$ cat config.mk
export PLATFORM = ihp-sg13g2
export DESIGN_NAME = modd_vec_pipe
export DESIGN_NICKNAME = d
export VERILOG_FILES = /design/src/rtl/modd_pkg.sv /design/src/rtl/modd_axis.sv /design/src/rtl/modd_vec_pipe.sv
export SDC_FILE = /design/constraint.sdc
export NUM_CORES = 2
export LEC_CHECK = 0
export BUFFER_PORTS_ARGS = -buffer_cell sg13g2_buf_2
export CAP_MARGIN = 20
export CORE_ASPECT_RATIO = 0.75
export CORE_MARGIN = 30
export CORE_UTILIZATION = 50
export CTS_CLUSTER_SIZE = 7
export DETAILED_ROUTE_END_ITERATION = 12
export GPL_ROUTABILITY_DRIVEN = 0
export PLACE_DENSITY = 0.75
export SLEW_MARGIN = 0
export SYNTH_ARGS = -nofsm -noshare
export SYNTH_HDL_FRONTEND = slang
export SYNTH_SLANG_ARGS = --single-unit
$ cat constraint.sdc
create_clock -name clk -period 13.06 [get_ports clk]
set_clock_uncertainty 0.15 [all_clocks]
set_input_delay 1.306 -clock clk [delete_from_list [all_inputs] [get_ports clk]]
set_output_delay 1.306 -clock clk [all_outputs]
set_load 0.005 [all_outputs]
$ cat src/rtl/modd_pkg.sv
// Shared constants and helpers for the minimum-image displacement pipe.
// Optional feature macro: MODD_R2_EN (adds the squared-distance / cutoff stage).
package modd_pkg;

    localparam int W_DEF     = 32;
    localparam int DIMS_DEF  = 3;
    localparam int TAG_W_DEF = 16;

`ifdef MODD_R2_EN
    localparam int LAT = 3;
`else
    localparam int LAT = 2;
`endif

    // Which of the three periodic images was nearest
    typedef enum logic [1:0] {
        SEL_C0 = 2'd0,
        SEL_C1 = 2'd1,
        SEL_C2 = 2'd2
    } cand_sel_e;

    // Axis k of a default-width DIMS-wide coordinate bus
    function automatic logic [W_DEF-1:0] axis_get(
        input logic [DIMS_DEF*W_DEF-1:0] bus,
        input int                        k
    );
        return bus[k*W_DEF +: W_DEF];
    endfunction

    // Replace axis k of a default-width DIMS-wide coordinate bus
    function automatic logic [DIMS_DEF*W_DEF-1:0] axis_set(
        input logic [DIMS_DEF*W_DEF-1:0] bus,
        input int                        k,
        input logic [W_DEF-1:0]          v
    );
        logic [DIMS_DEF*W_DEF-1:0] r;
        r = bus;
        r[k*W_DEF +: W_DEF] = v;
        return r;
    endfunction

endpackage

$ cat src/rtl/modd_axis.sv
// One axis of the minimum-image unit: stage 1 forms d-M, d, d+M at W+2 bits,
// stage 2 picks the smallest magnitude (ties favour c0, then c1).
// Optional feature macro: MODD_R2_EN (not used in this file).
module modd_axis
    import modd_pkg::*;
#(
    parameter int W = W_DEF
) (
    input  logic         clk,
    input  logic         rst,
    input  logic         en,
    input  logic [W-1:0] a,
    input  logic [W-1:0] b,
    input  logic [W-1:0] m,
    output logic [W:0]   disp,
    output logic [W-1:0] abs_o
);

    localparam int XW = W + 2;

    logic [XW-1:0] a_x, b_x, m_x, d_x;
    logic [XW-1:0] c0_d, c1_d, c2_d;
    logic [XW-1:0] c0_q, c1_q, c2_q;
    logic [XW-1:0] abs0, abs1, abs2;
    cand_sel_e     sel;
    logic [W:0]    disp_d, disp_q;
    logic [W-1:0]  abs_d, abs_q;

    // Two's complement magnitude; candidates never reach -2^(XW-1) so no overflow
    function automatic logic [XW-1:0] mag(input logic [XW-1:0] x);
        return x[XW-1] ? ((~x) + XW'(1)) : x;
    endfunction

    // Stage 1 next-state: widen inputs and form the three image candidates
    always_comb begin
        a_x  = {{2{a[W-1]}}, a};
        b_x  = {{2{b[W-1]}}, b};
        m_x  = {{2{m[W-1]}}, m};
        d_x  = b_x - a_x;
        c0_d = d_x - m_x;
        c1_d = d_x;
        c2_d = d_x + m_x;
    end

    // Stage 2 next-state: nearest image, result truncated with silent wrap
    always_comb begin
        abs0 = mag(c0_q);
        abs1 = mag(c1_q);
        abs2 = mag(c2_q);
        if (abs0 <= abs1 && abs0 <= abs2)
            sel = SEL_C0;
        else if (abs1 < abs0 && abs1 <= abs2)
            sel = SEL_C1;
        else
            sel = SEL_C2;
        case (sel)
            SEL_C0: begin
                disp_d = c0_q[W:0];
                abs_d  = abs0[W-1:0];
            end
            SEL_C1: begin
                disp_d = c1_q[W:0];
                abs_d  = abs1[W-1:0];
            end
            default: begin
                disp_d = c2_q[W:0];
                abs_d  = abs2[W-1:0];
            end
        endcase
    end

    // Both stages move together under the shared pipeline advance
    always_ff @(posedge clk) begin
        if (rst) begin
            c0_q   <= '0;
            c1_q   <= '0;
            c2_q   <= '0;
            disp_q <= '0;
            abs_q  <= '0;
        end else if (en) begin
            c0_q   <= c0_d;
            c1_q   <= c1_d;
            c2_q   <= c2_d;
            disp_q <= disp_d;
            abs_q  <= abs_d;
        end
    end

    assign disp  = disp_q;
    assign abs_o = abs_q;

endmodule

$ cat src/rtl/modd_vec_pipe.sv
// DIMS-axis minimum-image displacement pipe, one pair per cycle, stall-all
// valid/ready. Carries an opaque tag alongside each pair.
// Optional feature macro: MODD_R2_EN (adds stage 3: squared distance and
// cutoff compare, plus ports cutoff_sq / out_r2 / out_in_cutoff).
module modd_vec_pipe
    import modd_pkg::*;
#(
    parameter int W     = W_DEF,
    parameter int DIMS  = DIMS_DEF,
    parameter int TAG_W = TAG_W_DEF
) (
    input  logic                  clk,
    input  logic                  rst,
    input  logic                  in_valid,
    output logic                  in_ready,
    input  logic [DIMS*W-1:0]     in_a,
    input  logic [DIMS*W-1:0]     in_b,
    input  logic [DIMS*W-1:0]     in_box,
    input  logic [TAG_W-1:0]      in_tag,
    output logic                  out_valid,
    input  logic                  out_ready,
    output logic [DIMS*(W+1)-1:0] out_disp,
    output logic [DIMS*W-1:0]     out_abs,
    output logic [TAG_W-1:0]      out_tag
`ifdef MODD_R2_EN
    ,
    input  logic [2*W+1:0]        cutoff_sq,
    output logic [2*W+1:0]        out_r2,
    output logic                  out_in_cutoff
`endif
);

    logic                       adv;
    logic                       in_fire;
    logic [LAT:1]               vld_pipe_d, vld_pipe_q;
    logic [LAT:1][TAG_W-1:0]    tag_pipe_d, tag_pipe_q;
    logic [DIMS-1:0][W:0]       ax_disp;
    logic [DIMS-1:0][W-1:0]     ax_abs;

    // A single advance moves every stage; it also gates new input
    assign adv       = !rst && (out_ready || !out_valid);
    assign in_ready  = adv;
    assign in_fire   = in_valid && adv;
    assign out_valid = vld_pipe_q[LAT];
    assign out_tag   = tag_pipe_q[LAT];

    // Valid/tag shift register; bubbles travel like pairs
    always_comb begin
        vld_pipe_d = vld_pipe_q;
        tag_pipe_d = tag_pipe_q;
        if (adv) begin
            for (int s = LAT; s > 1; s--) begin
                vld_pipe_d[s] = vld_pipe_q[s-1];
                tag_pipe_d[s] = tag_pipe_q[s-1];
            end
            vld_pipe_d[1] = in_fire;
            tag_pipe_d[1] = in_tag;
        end
    end

    // Valid/tag registers; reset discards anything in flight
    always_ff @(posedge clk) begin
        if (rst) begin
            vld_pipe_q <= '0;
            tag_pipe_q <= '0;
        end else begin
            vld_pipe_q <= vld_pipe_d;
            tag_pipe_q <= tag_pipe_d;
        end
    end

    for (genvar k = 0; k < DIMS; k++) begin : g_axis
        modd_axis #(
            .W (W)
        ) u_axis (
            .clk   (clk),
            .rst   (rst),
            .en    (adv),
            .a     (in_a[k*W +: W]),
            .b     (in_b[k*W +: W]),
            .m     (in_box[k*W +: W]),
            .disp  (ax_disp[k]),
            .abs_o (ax_abs[k])
        );
    end

`ifdef MODD_R2_EN
    localparam int R2_W = 2*W + 2;

    logic [R2_W-1:0]       r2_sum;
    logic [DIMS*(W+1)-1:0] s3_disp_d, s3_disp_q;
    logic [DIMS*W-1:0]     s3_abs_d, s3_abs_q;
    logic [R2_W-1:0]       r2_d, r2_q;
    logic                  in_cut_d, in_cut_q;

    // Stage 3 next-state: exact sum of squares; cutoff sampled on entry
    always_comb begin
        r2_sum = '0;
        for (int k = 0; k < DIMS; k++)
            r2_sum = r2_sum + R2_W'(ax_abs[k]) * R2_W'(ax_abs[k]);
        s3_disp_d = s3_disp_q;
        s3_abs_d  = s3_abs_q;
        r2_d      = r2_q;
        in_cut_d  = in_cut_q;
        if (adv) begin
            s3_disp_d = ax_disp;
            s3_abs_d  = ax_abs;
            r2_d      = r2_sum;
            in_cut_d  = (r2_sum <= cutoff_sq);
        end
    end

    // Stage 3 registers
    always_ff @(posedge clk) begin
        if (rst) begin
            s3_disp_q <= '0;
            s3_abs_q  <= '0;
            r2_q      <= '0;
            in_cut_q  <= 1'b0;
        end else begin
            s3_disp_q <= s3_disp_d;
            s3_abs_q  <= s3_abs_d;
            r2_q      <= r2_d;
            in_cut_q  <= in_cut_d;
        end
    end

    assign out_disp      = s3_disp_q;
    assign out_abs       = s3_abs_q;
    assign out_r2        = r2_q;
    assign out_in_cutoff = in_cut_q;
`else
    assign out_disp = ax_disp;
    assign out_abs  = ax_abs;
`endif

endmodule

* Word level (Yosys, flattened, before mapping) *
Index checks and enable logic that the tools add are counted.

storage, ports and cells
  register bits = 535
  input bits = 308
  output and inout port bits = 213
  word-level logic and storage cells = 95

cells by class
  add/subtract/negate cells = 18
  magnitude comparators = 12
  eq/ne operators = 3
  mux-type cells = 21
  bitwise logic cells = 9
  reductions and logical operators = 14

operators with widths
  cell                                                             number
  34-bit by 1-bit adder with 34-bit output, second input constant  9
  34-bit <= comparator                                             9
  34-bit two-way mux                                               9
  34-bit NOT                                                       9
  33-bit case mux with 2 select lines                              3
  32-bit case mux with 2 select lines                              3
  34-bit adder                                                     3
  34-bit < comparator                                              3
  34-bit subtractor                                                3
  32-bit by 32-bit subtractor with 33-bit output                   3
  2-bit two-way mux                                                6
  1-bit logical AND                                                8
  2-bit by 1-bit == test with 1-bit output, second input constant  3
  2-bit zero test                                                  3
  1-bit zero test                                                  2
  1-bit logical OR                                                 1

* Longest topological paths before layout *
  word-level depth = 9
  mapped depth = 39
  depth with buffers taken out = 26

* By module *
From an unflattened synthesis, not the netlist that was laid out.

unflattened totals
  cell total of the unflattened synthesis = 8524
  area, all modules = 102427.4 um2

by module, submodules not included
  module         instances  cells an instance  area each (um2)  seq. area each (um2)
  modd_axis      3          2792               33137.3          8034.2
  modd_vec_pipe  1          148                3015.5           1665.6

* Worst setup path after synthesis *
OpenSTA, ideal clock, no wires.

  path kind = input -> register
  from = input in_b[64]
  to = register g_axis[2].u_axis.c2_q[32]
  library setup time = 0.126 ns
  data arrival time = 5.139 ns
  data required time = 12.784 ns
  path slack = 7.645 ns
  stages = 32
  path buffers = 7
  cell sequence = buf_4 > nand2b_2 > buf_8 > a221oi_1 > nor3_2 > a221oi_1 > buf_2 > a21oi_2 > a221oi_1 > buf_2 > a221oi_1 > buf_4 > nor4_2 > nor3_2 > nor4_2 > o21ai_1 > buf_4 > nand3_1 > buf_4 > a21oi_1 > xnor2_1 > a221oi_1 > a21oi_2 > or4_1 > o21ai_1 > nor3_1 > nor4_2 > a221oi_1 > nor3_2 > mux2_1 > mux2_1 > o21ai_1

on the way
  cells in the longest elaborated chain, start to end = 2

RTL lines
  item                                            RTL line             RTL
  start, declared                                 modd_vec_pipe.sv:17  input logic [DIMS*W-1:0] in_b,
  32-bit by 32-bit subtractor with 33-bit output  modd_axis.sv:39      d_x = b_x - a_x;
  34-bit adder                                    modd_axis.sv:42      c2_d = d_x + m_x;
  end signal, assigned                            modd_axis.sv:77      c2_q <= '0;
  end signal, assigned                            modd_axis.sv:83      c2_q <= c2_d;
  end, declared                                   modd_axis.sv:23      logic [XW-1:0] c0_q, c1_q, c2_q;

No other way between the ends.
A chain may end at the register's enable or synchronous reset.

* Worst setup path after layout *
  from = input in_b[68]
  to = register g_axis[2].u_axis.c2_q[32]

The elaborated chain is that of the path after synthesis.

==> impl_metrics.tcl <==
set metrics [dict create \
    run_status "finished with violations" \
    failed_checks "max-fanout violations" \
    ys_types 39 \
    drv_fanout 1 \
    cp_slowest_stage_delay_ns 0.41 \
    synth_area_mm2 0.0970 \
    dpl.hpwl_um 198000 \
    worst_pin_slew_ns 0.689 \
    nNetsFinal 8837 \
    power.internal_mw 5.22 \
    finalWorstPathRequiredPeriod_ns 6.49 \
    die_height_um 441 \
    post_route_cells_drive_above_1_share 0.0780 \
    post-synth-top-area-fraction 0.266 \
    cts-buffers-inserted 93 \
    route.detailed.vias_per_inst 6.48 \
    antenna_cells_inserted 0 \
    grt_antenna_before_repair 4 \
    1st_pass_router_iterations 5 \
    postRouteWirelength_um 239000 \
    io_pins 521 \
    synth.area.top_cells "dfrbpq_1 (27%), xnor2_1 (7.7%), o21ai_1 (7.5%)" \
    end_kind "flip-flop" \
    clk_root_buffer_cell "buf_16" \
    post_cts_resize_count 0 \
    post_cts_hold_buffer_count 0 \
    via_count 55300 \
    tritoncts "done" \
    timing.final.setup_violations 0 \
    design_power_total_mw 8.39 \
    cts_num_sinks 526 \
    static_leakage_nw 6010 \
    drt_iter0_markers 3627 \
    synth_common_cells "nor2_1 (951), buf_1 (913), o21ai_1 (803)" \
    switching_power_mw 3.17 \
    gr-total-overflow 0 \
    pwr-share-seq 0.364 \
    floorplan.tapcells 0 \
    slew-limit-headroom 0.725 \
    max_cap_viol_count 0 \
    placement_rows 100 \
    synth.yosys.seq_area_share 0.266 \
    hold_path_class "flip-flop to flip-flop" \
    critical_path.slowest_cell "nand4_1" \
    synthesis.yosys.warnings 1 \
    rsz0062_at_grt "no" \
    cell_occurring_most_often_along_the_worst_timing_path "a221oi_1" \
    post_synth_inst_count 8088 \
    worst_setup_hold_path_clk_slew_ns 0.03 \
    synth_most_common_cell "nor2_1" \
    drc 0 \
    die_area_mm2 0.251 \
    fill_cells 11200 \
    final_max_slew_viol_count 0 \
    power_density_mw_per_mm2 80.8 \
    area.growth.synth_to_final_pct 7.06 \
    grt_pass1_wl_um 361000 \
    timing.critical_path.fanout_max 8 \
    initial_utilization 0.505 \
    hold_violations 0 \
    io_buffer_count 520 \
    vias_in_the_first_global_route 53300 \
    htree_num_levels 4 \
    comb_power_share 0.440 \
    pin_count_of_the_biggest_net_entering_global_routing 17 \
    largest_buffer_count_on_any_clock_path 3 \
    setup.worst_path.class "input port to flip-flop" \
    layout_worst_path_cycle_share 0.497 \
    synthesis.area_per_instance_um2 12.0 \
    worstSetupStartpointType "input port" \
    groute.usage.overall 0.118 \
    yosys_most_used_dff "dfrbpq_1" \
    fp.coreArea_mm2 0.192 \
    p_clk_frac 0.196 \
    timing.setup.tns_ns 0 \
    floorplan.die.width_um 569 \
    ant_nets 0 \
    timing.critical_path.required_ns 13.12 \
    irDropWorstVdd_mv 2.30 \
    post-cts-setup-buffer-count 0 \
    sw_frac_of_total 0.377 \
    clock_latency_ns 0.37 \
    critical_path_arrival_ns 6.55 \
    synthDominantAreaCellType "dfrbpq_1" \
    clock.fmax_mhz 154 \
    wire_per_inst_um 28.0 \
    number_of_register_bits_inferred_by_synthesis 526 \
]
## layer usage
layer   up-vias  routed length (µm)  track usage
Metal2    25400              116000        0.276
Metal5        -                 363            0
Metal3     2121              110000        0.199
Metal1    27700                   -            -
Metal4       51               12400      0.00293
## sequential cells by signal, summed over array words and instances (netlist names)
name                 flops
vld_pipe_q               2
g_axis.u_axis.c2_q     102
tag_pipe_q              16
g_axis.u_axis.c0_q      99
out_tag                 16
g_axis.u_axis.disp      97
g_axis.u_axis.abs_o     95
g_axis.u_axis.c1_q      99
## cell type report
class / instances / area [µm²] / area share
inverters: 336 / 1830 / 0.0176
repair buffers: 967 / 7960 / 0.0766
flip-flops and latches: 526 / 25800 / 0.248
clock buffers: 98 / 4450 / 0.0428
multi-input cells: 6079 / 60000 / 0.578
tie cells: 526 / 3820 / 0.0368
clock inverters: 1 / 5.44 / 0.0000524
## metrics by stage
step           hold slack (ns)  setup WS, ns   util  instance area (µm²)  instances
6_report                 0.141          6.57  0.541               104000       8533
5_1_grt                  0.106          6.17  0.541               104000       8533
4_1_cts                  0.120          6.72  0.541               104000       8533
3_5_place_dp             0.132          6.34  0.517                99400       8434
3_3_place_gp             0.126          6.55  0.517                99400       8434
2_1_floorplan            0.117          7.65      -               101000       8613
## path summary, 6_finish.rpt
check / depth (start not counted) / slack [ns] / end / start
max: 29 / 6.57 / g_axis[2].u_axis.c2_q[32]$_SDFFE_PP0P_ / in_b[68]
min: 2 / 0.14 / tag_pipe_q[8]$_SDFFE_PP0P_ / tag_pipe_q[8]$_SDFFE_PP0P_
max reg2reg: 28 / 6.81 / g_axis[2].u_axis.disp[4]$_SDFFE_PP0P_ / g_axis[2].u_axis.c1_q[0]$_SDFFE_PP0P_
min reg2reg: 2 / 0.14 / tag_pipe_q[8]$_SDFFE_PP0P_ / tag_pipe_q[8]$_SDFFE_PP0P_
## cell usage in the layout, fill, tap and decap left out, types with 2 or more instances in the layout
cell | synthesis | layout
nand2_2 | 2 | 2
mux2_1 | 16 | 16
nor2_1 | 951 | 951
a221oi_1 | 289 | 289
inv_1 | 335 | 336
and2_1 | 99 | 99
nor3_1 | 362 | 362
and4_1 | 29 | 29
or2_1 | 106 | 106
nor3_2 | 11 | 11
a21o_1 | 95 | 95
nand4_1 | 97 | 97
nand3_1 | 238 | 238
nand2_1 | 786 | 786
xnor2_1 | 514 | 514
nor4_2 | 19 | 19
buf_16 | 0 | 98
nor4_1 | 89 | 89
and3_1 | 35 | 35
buf_1 | 913 | 447
nand2b_2 | 4 | 4
nand3b_1 | 51 | 51
dfrbpq_1 | 526 | 526
tiehi | 1 | 526
a22oi_1 | 100 | 100
nand2b_1 | 280 | 280
buf_2 | 152 | 520
o21ai_1 | 803 | 803
a21oi_2 | 8 | 8
or3_1 | 42 | 42
or4_1 | 35 | 35
nor2b_1 | 171 | 171
a21oi_1 | 578 | 578
xor2_1 | 266 | 266
## worst max-delay path: cells and delay by family
| family | cells | cell delay, ns |
|---|---|---|
| AOI/OAI and AO/OA | 15 | 2.58 |
| and+or+nand+nor | 7 | 1.53 |
| buffers and inverters | 4 | 0.59 |
| muxes | 2 | 0.35 |
| xor gates and xnor gates | 1 | 0.18 |
## cell families (layout without fill, tap and decap cells)
| kind of cell | count (synthesis) | count (layout) | share of synthesized area |
|---|---|---|---|
| XOR/XNOR | 780 | 780 | 0.117 |
| other | 1 | 526 | 0.0000748 |
| AO/OA/AOI/OAI | 1874 | 1874 | 0.197 |
| flip-flops | 526 | 526 | 0.266 |
| multiplexers | 16 | 16 | 0.00299 |
| buffers and inverters | 1482 | 1402 | 0.115 |
| AND/OR/NAND/NOR | 3409 | 3409 | 0.302 |
## power by group through the flow
stage / logic (mW) / registers, mW / clock network [mW]
6_report: 3.69 / 3.06 / 1.65
5_1_grt: 4.06 / 3.09 / 1.71
4_1_cts: 3.64 / 3.05 / 1.65
3_5_place_dp: 3.61 / 3.07 / 0
3_3_place_gp: 3.53 / 3.06 / 0
2_1_floorplan: 2.94 / 2.87 / 0
No activity file was read; power rests on OpenSTA's default activity.
